**src/rtl/uart_transmit.sv**
```systemverilog
// 8N1 UART transmitter: a small byte FIFO feeds a start/data/stop serialiser.
// Bytes leave LSB first on a registered tx line at CLK_HZ/BAUD clocks per bit.
module uart_transmit #(
    parameter int CLK_HZ     = 5_000_000,
    parameter int BAUD       = 9600,
    parameter int FIFO_DEPTH = 4
) (
    input  logic                        clock,
    input  logic                        reset,
    input  logic [7:0]                  data_in,
    input  logic                        valid,
    output logic                        ready,
    output logic                        tx,
    output logic                        busy,
    output logic                        tx_done,
    output logic [$clog2(FIFO_DEPTH):0] level
);

    localparam int BIT_CYC = CLK_HZ / BAUD;
    localparam int TMR_W   = (BIT_CYC > 1) ? $clog2(BIT_CYC) : 1;
    localparam int PTR_W   = $clog2(FIFO_DEPTH);

    localparam logic [TMR_W-1:0] TMR_LAST = TMR_W'(BIT_CYC - 1);
    localparam logic [PTR_W:0]   LVL_FULL = (PTR_W + 1)'(FIFO_DEPTH);

    localparam logic [1:0] IDLE  = 2'd0;
    localparam logic [1:0] START = 2'd1;
    localparam logic [1:0] DATA  = 2'd2;
    localparam logic [1:0] STOP  = 2'd3;

    logic [7:0]       mem [FIFO_DEPTH];
    logic [PTR_W-1:0] wrPtr_q, wrPtr_d;
    logic [PTR_W-1:0] rdPtr_q, rdPtr_d;
    logic [PTR_W:0]   level_q, level_d;

    logic [1:0]       state_q, state_d;
    logic [TMR_W-1:0] timer_q, timer_d;
    logic [2:0]       bitIdx_q, bitIdx_d;
    logic [7:0]       shift_q, shift_d;
    logic             tx_q, tx_d;
    logic             txDone_q, txDone_d;

    logic push;
    logic pop;
    logic bitEnd;
    logic canPop;

    assign ready  = (level_q != LVL_FULL);
    assign push   = valid && ready;
    assign canPop = (level_q != '0);
    assign bitEnd = (timer_q == TMR_LAST);

    // The line only ever reads the shift register, so later pushes cannot disturb a frame.
    always_comb begin
        state_d  = state_q;
        timer_d  = timer_q + TMR_W'(1);
        bitIdx_d = bitIdx_q;
        shift_d  = shift_q;
        tx_d     = tx_q;
        txDone_d = 1'b0;
        pop      = 1'b0;
        case (state_q)
            IDLE: begin
                timer_d = '0;
                tx_d    = 1'b1;
                if (canPop) begin
                    pop     = 1'b1;
                    shift_d = mem[rdPtr_q];
                    state_d = START;
                    tx_d    = 1'b0;
                end
            end
            START: begin
                if (bitEnd) begin
                    timer_d  = '0;
                    state_d  = DATA;
                    bitIdx_d = 3'd0;
                    tx_d     = shift_q[0];
                end
            end
            DATA: begin
                if (bitEnd) begin
                    timer_d = '0;
                    if (bitIdx_q == 3'd7) begin
                        state_d = STOP;
                        tx_d    = 1'b1;
                    end else begin
                        bitIdx_d = bitIdx_q + 3'd1;
                        tx_d     = shift_q[bitIdx_q + 3'd1];
                    end
                end
            end
            STOP: begin
                if (bitEnd) begin
                    timer_d  = '0;
                    txDone_d = 1'b1;
                    if (canPop) begin
                        pop     = 1'b1;
                        shift_d = mem[rdPtr_q];
                        state_d = START;
                        tx_d    = 1'b0;
                    end else begin
                        state_d = IDLE;
                        tx_d    = 1'b1;
                    end
                end
            end
            default: begin
                state_d = IDLE;
                timer_d = '0;
                tx_d    = 1'b1;
            end
        endcase
    end

    always_comb begin
        wrPtr_d = push ? wrPtr_q + PTR_W'(1) : wrPtr_q;
        rdPtr_d = pop  ? rdPtr_q + PTR_W'(1) : rdPtr_q;
        case ({push, pop})
            2'b10:   level_d = level_q + (PTR_W + 1)'(1);
            2'b01:   level_d = level_q - (PTR_W + 1)'(1);
            default: level_d = level_q;
        endcase
    end

    always_ff @(posedge clock) begin
        if (!reset && push) begin
            mem[wrPtr_q] <= data_in;
        end
    end

    always_ff @(posedge clock) begin
        if (reset) begin
            wrPtr_q  <= '0;
            rdPtr_q  <= '0;
            level_q  <= '0;
            state_q  <= IDLE;
            timer_q  <= '0;
            bitIdx_q <= 3'd0;
            shift_q  <= 8'd0;
            tx_q     <= 1'b1;
            txDone_q <= 1'b0;
        end else begin
            wrPtr_q  <= wrPtr_d;
            rdPtr_q  <= rdPtr_d;
            level_q  <= level_d;
            state_q  <= state_d;
            timer_q  <= timer_d;
            bitIdx_q <= bitIdx_d;
            shift_q  <= shift_d;
            tx_q     <= tx_d;
            txDone_q <= txDone_d;
        end
    end

    assign tx      = tx_q;
    assign tx_done = txDone_q;
    assign level   = level_q;
    assign busy    = (state_q != IDLE) || (level_q != '0);

endmodule

```
**config.mk**
```make
export PLATFORM = ihp-sg13g2
export DESIGN_NAME = uart_transmit
export DESIGN_NICKNAME = d
export VERILOG_FILES = /design/src/rtl/uart_transmit.sv
export SDC_FILE = /design/constraint.sdc
export NUM_CORES = 1
export LEC_CHECK = 0
export BUFFER_PORTS_ARGS = -buffer_cell sg13g2_buf_2
export CAP_MARGIN = 0
export CORE_UTILIZATION = 60
export DETAILED_ROUTE_END_ITERATION = 10
export PLACE_DENSITY_LB_ADDON = 0.15
export SYNTH_ARGS = -nofsm -noshare
export SYNTH_HDL_FRONTEND = slang
export SYNTH_SLANG_ARGS = --single-unit
```
**constraint.sdc**
```tcl
create_clock -name clock -period 1.55 [get_ports clock]
set_input_delay 0.31 -clock clock [delete_from_list [all_inputs] [get_ports clock]]
set_output_delay 0.31 -clock clock [all_outputs]
set_load 0.01 [all_outputs]
```
==> flow_summary.json, run 1 <==
{
  "path_class": "flop to output pin",
  "nets": 400,
  "taps": 0,
  "rrSetupSlack_ns": 0.21,
  "grt_pass1_wl_um": 14500,
  "worstPathArrival_ns": 1.08,
  "die-width_um": 134,
  "ctsHtreeMaxLevel": 4,
  "wl_um": 8530,
  "required_ns": 1.24,
  "ir_drop_mv": 8.67,
  "clock_latency_ns": 0.34,
  "finalCriticalPeriod_ns": 1.39,
  "start_util_pct": 63.1,
  "syn-instance-count": 286,
  "drt_iter0_drc": 106,
  "yosys_warnings": 1,
  "hp-class": "input pin to flop",
  "cts-root-buf": "buf_4",
  "hold_buffers": 0,
  "clock_path_buffers": 2,
  "row_count": 25,
  "run_status": "finished with violations",
  "clk_pin_slew_ns": 0.03,
  "num_antenna_cells": 0,
  "yosys-top-cells-area": "dfrbpq_1, mux2_1, mux4_1, nor2_1, o21ai_1",
  "cap_violations": 0,
  "synth.largest_area_cell": "dfrbpq_1",
  "whs_path_depth": 2,
  "antenna_found_initial": 0,
  "drive_gt1_share_pct": 9.98,
  "worst_setup_path_start_kind": "flop",
  "cts_setup_buffers": 0,
  "area_delta_synth_final_pct": 18.1,
  "drv_fanout": 1,
  "routedWlPerCell_um": 21.3,
  "fp.coreArea_um2": 9300,
  "avgViaCountPerCell": 5.54,
  "slew_headroom_pct": 83.7,
  "detailed_place_hpwl_um": 6200,
  "cts_tree": "built",
  "ios": 18,
  "rsz0062_at_grt": "false",
  "clock-sinks": 66,
  "path_cells": "nor3_1 -> nand2_1 -> buf_2",
  "synth-seq-area-share_pct": 55.1,
  "num_vias": 2223,
  "layout_common_cells": "dfrbpq_1, tiehi, mux2_1",
  "postLayoutCoreUtil_pct": 74.6,
  "fmax_ghz": 0.717,
  "maxSlewViolCount": 0,
  "violations": "max-fanout violations",
  "finalCritPeriodShare_pct": 90.0,
  "gp_routability_congestion": 0.460,
  "hold_violations": 0,
  "ys.flop_type": "dfrbpq_1",
  "ys_types": 30,
  "final_antenna_net_count": 0,
  "grt-ovfl-total": 0,
  "synth_top_area_share_pct": 55.1,
  "numCtsBuffers": 17,
  "syn_avg_cell_area_um2": 20.5,
  "cts_resized": 0,
  "port_buffers": 17,
  "fillerInstances": 407,
  "netlist_area_um2": 5870,
  "die_y_um": 134,
  "yosys_register_bits": 66,
  "track_usage_pct": 7.27,
  "crit_path_max_incr_delay_ns": 0.29,
  "worstPathMaxFanout": 8,
  "endpoint_kind": "output pin",
  "final-setup-viol-count": 0,
  "leakage_nw": 183,
  "grt_pass1_vias": 2355,
  "drt_pass1_iterations": 6,
  "fin_setup_tns_ns": 0,
  "slowest_stage": "nor3_1",
  "grt_start_max_net_pins": 17,
  "fp.dieArea_um2": 17900,
  "fin_worst_skew_ns": 0.00661,
  "p_per_area_nw_per_um2": 735,
  "tightest_slew_ns": 0.409,
  "drc_errors": 0,
  "r2r_cells": 5
}
-- area by class of cell --
class | count | area [um2] | area share, %
repair buffers | 34 | 281 | 4.05
multi-input cells | 192 | 2410 | 34.7
clock buffers | 17 | 392 | 5.65
clock inverters | 14 | 76.2 | 1.10
flip-flops and latches | 66 | 3230 | 46.6
tie cells | 66 | 479 | 6.91
inverters | 12 | 65.3 | 0.942
-- cell families after synthesis --
logic type / synth area share [%]
muxes: 16.0
and+or+nand+nor: 14.5
DFF: 55.1
buffers and inverters: 3.77
xor gates and xnor gates: 3.71
other: 0.124
AOI/OAI and AO/OA: 6.83
-- power breakdown --
part	internal (W)	total, W	switching [W]
logic	0.000477	0.000789	0.000312
clock network	0.000804	0.00129	0.000488
registers	0.00282	0.00301	0.000199
-- metrics by stage --
stage                     hold slack (ns)  setup slack (ns)  cell area [um2]  instances  total power, W
after global routing                0.161            0.0591             6940        401         0.00533
after global placement              0.287             0.269             6470        370         0.00380
after detailed placement            0.294             0.227             6470        370         0.00383
after floorplan                     0.276             0.379             6340        351         0.00362
after CTS                           0.163             0.143             6940        401         0.00513
final                               0.171             0.156             6940        401         0.00510
-- final timing paths --
kind,startpoint,end
worst max register to register,timer_q[7],bitIdx_q[1]
worst min register to register,shift_q[5],shift_q[5]
worst min-delay path,reset,level[0]
worst max-delay path,level[0],busy
-- metal layers --
layer,GRT usage (%),vias to the layer above,routed length (um)
Metal1,-,1223,-
Metal2,19.0,973,4720
Metal3,11.0,27,3680
Metal4,0,0,126
Metal5,0,-,0
-- cell usage after synthesis (all sizes together) (2+ instances only) --
cell,instances
a221oi,3
and3,3
nand4,4
xnor2,8
nand2b,11
a22oi,3
o21ai,17
buf,15
nand3,7
mux2,35
a21o,2
nor2,23
nand3b,2
or2,4
a21oi,16
dfrbpq,66
xor2,7
nor4,5
and2,2
nand2,19
mux4,8
inv,12
nor3,11
-- worst max-delay path, delay by kind of cell, from the launching register on --
family	cells	cell delay [ns]
buf+inv	1	0.10
flops	1	0.25
simple gates	2	0.39
-- registers in the layout, indices dropped and copies added, names as in the netlist, named ones only --
name and flops:
wrPtr_q 2, rdPtr_q 2, timer_q 10, state_q 2, mem 32, shift_q 8
tx 1, bitIdx_q 3, tx_done 1, level 3
(Power assumes the default switching activity.)
==> run 2, diff against run 1 <==
- CORE_UTILIZATION: 60 -> 61
- CTS_BUF_LIST: default -> sg13g2_buf_2
==> run 2 against run 1 <==
Effect of this change: the flow still finishes with violations (max-fanout violations); clock skew is 0.012 ns higher; clock power is 51% lower; sequential power hardly changed; non-clock buffer count stayed put; critical path depth is 3 higher; utilization is 1.8 points lower; critical endpoint is now bitIdx_q[2]; largest power group unchanged.
==> flow_summary.json, run 2 (synthesis gave the netlist of run 1 again) <==
{
  "fp.dieArea_um2": 17700,
  "dp_cells": 370,
  "grt_pass1_vias": 2369,
  "ios": 18,
  "start_util_pct": 63.8,
  "cts_resized": 0,
  "row_count": 25,
  "worstPathMaxFanout": 7,
  "top_register": "mem",
  "drc_errors": 0,
  "drt_pass1_iterations": 4,
  "fp.coreArea_um2": 9210,
  "final_antenna_net_count": 0,
  "p_per_area_nw_per_um2": 661,
  "hold_violations": 0,
  "finalCritPeriodShare_pct": 90.2,
  "hp-class": "input pin to flop",
  "worst_setup_path_start_kind": "flop",
  "fillerInstances": 419,
  "run_status": "finished with violations",
  "worstPathArrival_ns": 1.59,
  "detailed_place_hpwl_um": 6340,
  "drive_gt1_share_pct": 9.98,
  "clock-sinks": 66,
  "tightest_slew_ns": 0.413,
  "port_buffers": 17,
  "reg_top3": "mem (32), timer_q (10), shift_q (8)",
  "fin_ws_ns": 0.153,
  "clk_pin_slew_ns": 0.07,
  "cts_setup_buffers": 0,
  "ctsHtreeMaxLevel": 4,
  "endpoint_kind": "flop",
  "nets": 400,
  "fmax_ghz": 0.716,
  "track_usage_pct": 7.26,
  "cts-root-buf": "buf_2",
  "num_vias": 2213,
  "avgViaCountPerCell": 5.52,
  "violations": "max-fanout violations",
  "num_antenna_cells": 0,
  "grt-ovfl-total": 0,
  "drv_fanout": 1,
  "largest_reg_flops": 32,
  "layout_common_cells": "dfrbpq_1, tiehi, mux2_1, buf_2, inv_1",
  "fin_cells": 401,
  "gp_routability_congestion": 0.457,
  "required_ns": 1.75,
  "drt_iter0_drc": 122,
  "slew_headroom_pct": 83.5,
  "hold_buffers": 0,
  "taps": 0,
  "rsz0062_at_grt": "false",
  "routedWlPerCell_um": 21.1,
  "numCtsBuffers": 17,
  "wl_um": 8470,
  "path_class": "flop to flop",
  "grt_start_max_net_pins": 17,
  "metal3_usage_pct": 11.0,
  "grt-busiest-layer": "Metal2",
  "finalCriticalPeriod_ns": 1.40,
  "grt_pass1_wl_um": 14300,
  "antenna_found_initial": 0,
  "ir_drop_mv": 4.70,
  "clock_latency_ns": 0.33,
  "die_y_um": 133,
  "use_metal4_pct": 0,
  "leakage_nw": 186,
  "maxSlewViolCount": 0,
  "cts_tree": "built",
  "area_delta_synth_final_pct": 14.2,
  "die-width_um": 133,
  "fin_setup_tns_ns": 0,
  "post-place-ws_ns": 0.211,
  "gr-usage-metal2_pct": 19.1,
  "cap_violations": 0,
  "finalPower_w": 0.00443,
  "clock_path_buffers": 2,
  "fin_worst_skew_ns": 0.0188,
  "final-setup-viol-count": 0
}
-- run 2: cell count changes in the layout (fill, tap and decap cells not counted) --
cell | before | now
buf_1 | 15 | 16
buf_2 | 19 | 35
buf_4 | 1 | 0
buf_8 | 16 | 0
nor3_1 | 10 | 9
nor3_2 | 1 | 2
-- run 2: area by class of cell --
type,count,area (um2),area share (%)
Clock buffer,17,154,2.30
Clock inverter,14,76.2,1.14
Inverter,12,65.3,0.974
Multi-Input combinational cell,192,2420,36.0
Sequential cell,66,3230,48.2
Tie cell,66,479,7.14
Timing Repair Buffer,34,279,4.17
-- run 2: metal layers --
layer | routed length (um) | part of all wire (%)
Metal4 | 165 | 1.9
Metal2 | 4710 | 56
Metal5 | 0 | 0
Metal3 | 3600 | 42
-- run 2: worst paths after layout --
check	from	end	slack, ns	depth (start not counted)
max reg2reg	timer_q[0]	bitIdx_q[2]	0.15	6
min	reset	wrPtr_q[1]	0.18	2
max	timer_q[0]	bitIdx_q[2]	0.15	6
min reg2reg	shift_q[2]	shift_q[2]	0.31	2
-- run 2: report_power, final --
group / internal [W] / switching (W)
registers: 0.00280 / 0.000200
clock network: 0.000240 / 0.000396
logic: 0.000484 / 0.000315
-- run 2: critical path, stage by stage, from the launching register on --
cell,delay [ns]
dfrbpq_1,0.26
and3_1,0.23
nand4_1,0.26
buf_1,0.19
nor3_1,0.15
o21ai_1,0.09
a21oi_1,0.09
-- run 2: stage by stage --
step / cell area, um2 / utilization [%] / hold slack [ns]
after floorplan: 6340 / - / 0.276
after global placement: 6470 / 70.2 / 0.290
after detailed placement: 6470 / 70.2 / 0.294
after CTS: 6700 / 72.7 / 0.169
after global routing: 6700 / 72.8 / 0.137
final: 6700 / 72.8 / 0.183
==> run 3, diff against run 2 <==
- BUFFER_PORTS_ARGS: -buffer_cell sg13g2_buf_2 -> -buffer_cell sg13g2_buf_1
==> run 3 against run 2 <==
Effect of this change: highest routed layer unchanged; hold slack improved by 0.029 ns; cell area shrank 0.30%; the run still ends with max-fanout violations unresolved; largest power group unchanged; utilization is 0.22 points lower; power shrank 0.51%; die area did not move.
==> flow_summary.json, run 3 (synthesis gave the netlist of run 1 again) <==
{
  "track_usage_pct": 6.94,
  "row_count": 25,
  "drive_gt1_share_pct": 6.22,
  "required_ns": 1.75,
  "slew_headroom_pct": 84.0,
  "cap_violations": 0,
  "critPathMostFrequentCell": "nor2_1",
  "leakage_nw": 185,
  "grt-ovfl-total": 0,
  "antenna_found_initial": 0,
  "routedWlPerCell_um": 20.4,
  "drt_pass1_iterations": 6,
  "worstPathMaxFanout": 8,
  "clock_path_buffers": 2,
  "clock_latency_ns": 0.32,
  "grt_pass1_wl_um": 13700,
  "tightest_slew_ns": 0.400,
  "fmax_ghz": 0.750,
  "die-width_um": 133,
  "switching_share_pct": 20.5,
  "clk_pin_slew_ns": 0.06,
  "fillerInstances": 414,
  "cts_tree": "built",
  "rsz0062_at_grt": "false",
  "finalCriticalPeriod_ns": 1.33,
  "hold_violations": 0,
  "top_register": "mem",
  "fin_setup_tns_ns": 0,
  "wl_metal4_um": 183,
  "endpoint_kind": "flop",
  "post-place-ws_ns": 0.235,
  "violations": "max-fanout violations",
  "detailed_place_hpwl_um": 6110,
  "path_cells": "nor2_1 -> a21o_1 -> nor2_1 -> nand3_1 -> buf_1 -> mux2_1",
  "final-setup-viol-count": 0,
  "worst_setup_path_start_kind": "flop",
  "combPwrFrac_pct": 17.8,
  "fp.dieArea_um2": 17700,
  "ctsHtreeMaxLevel": 4,
  "final_antenna_net_count": 0,
  "wirelength_metal2_um": 4410,
  "p_clk_share_pct": 14.3,
  "clock-sinks": 66,
  "crit_buf_inv": 1,
  "maxSlewViolCount": 0,
  "ir_drop_mv": 4.68,
  "start_util_pct": 63.8,
  "power_frac_seq_pct": 67.8,
  "wl_um": 8180,
  "hold_buffers": 0,
  "finalCritPeriodShare_pct": 86.0,
  "crit_path_max_incr_delay_ns": 0.26,
  "avgViaCountPerCell": 5.53,
  "cts-root-buf": "buf_2",
  "p_per_area_nw_per_um2": 660,
  "cts_setup_buffers": 0,
  "worstPathArrival_ns": 1.53,
  "path_class": "flop to flop",
  "drt_iter0_drc": 143,
  "hp-class": "input pin to flop",
  "nets": 401,
  "p_int_w": 0.00351,
  "run_status": "finished with violations",
  "taps": 0,
  "wl_metal3_um": 3590,
  "fin_ws_ns": 0.217,
  "grt_pass1_vias": 2295,
  "num_vias": 2222,
  "critical-path-top-delay-family": "simple AND/OR/NAND/NOR gates",
  "grt_start_max_net_pins": 17,
  "numCtsBuffers": 17,
  "p_switching_w": 0.000903,
  "largest_reg_flops": 32,
  "reg_top3": "mem (32), timer_q (10), shift_q (8)",
  "drc_errors": 0,
  "port_buffers": 17,
  "fin_worst_skew_ns": 0.00976,
  "ios": 18,
  "slowest_stage": "dfrbpq_1",
  "area_delta_synth_final_pct": 13.8,
  "die_y_um": 133,
  "layout_common_cells": "dfrbpq_1, tiehi, mux2_1",
  "drv_fanout": 1,
  "gp_routability_congestion": 0.455,
  "num_antenna_cells": 0,
  "fp.coreArea_um2": 9210
}
[run 3: cell types whose count changed in the layout (fill, tap and decap cells not counted)]
cell,before,now
buf_1,16,32
buf_2,35,20
[run 3: stage by stage]
step | hold WS [ns] | power (W) | instance area (um2) | util [%] | instances
after floorplan | 0.276 | 0.00362 | 6340 | - | 351
after global routing | 0.181 | 0.00463 | 6680 | 72.6 | 402
after CTS | 0.203 | 0.00443 | 6680 | 72.5 | 402
after global placement | 0.288 | 0.00379 | 6450 | 70.0 | 371
after detailed placement | 0.296 | 0.00382 | 6450 | 70.0 | 371
final | 0.211 | 0.00441 | 6680 | 72.6 | 402
[run 3: routing by layer]
layer	up-vias	GRT usage, %	share of wire, %
Metal2	975	18.1	54
Metal5	-	0	0
Metal4	0	0	2.2
Metal1	1215	-	-
Metal3	32	10.6	44
[run 3: area by class of cell]
type                    instances  area (um2)  share of cell area [%]
clock buffers                  17         154                    2.31
clock inverters                14        76.2                    1.14
inverters                      12        65.3                   0.977
multi-input cells             192        2420                    36.2
flip-flops and latches         66        3230                    48.4
tie cells                      66         479                    7.17
repair buffers                 35         259                    3.88
[run 3: power groups by stage]
stage | registers, W | logic, W | clock network, W
after floorplan | 0.00294 | 0.000685 | 0
after global placement | 0.00302 | 0.000768 | 0
after detailed placement | 0.00304 | 0.000780 | 0
after CTS | 0.00300 | 0.000783 | 0.000653
after global routing | 0.00302 | 0.000879 | 0.000732
final | 0.00299 | 0.000786 | 0.000632
[run 3: repair_timing]
action                                  in CTS  in global routing
resized for setup                            0                  1
hold endpoints to repair                     0                  0
endpoints found under the setup margin       0                  1
[run 3: worst paths after layout]
check,slack [ns],depth (start not counted),from,to
min,0.21,2,reset,shift_q[0]
max reg2reg,0.22,6,level[1],mem[3][5]
min reg2reg,0.31,2,shift_q[0],shift_q[0]
max,0.22,6,level[1],mem[3][5]
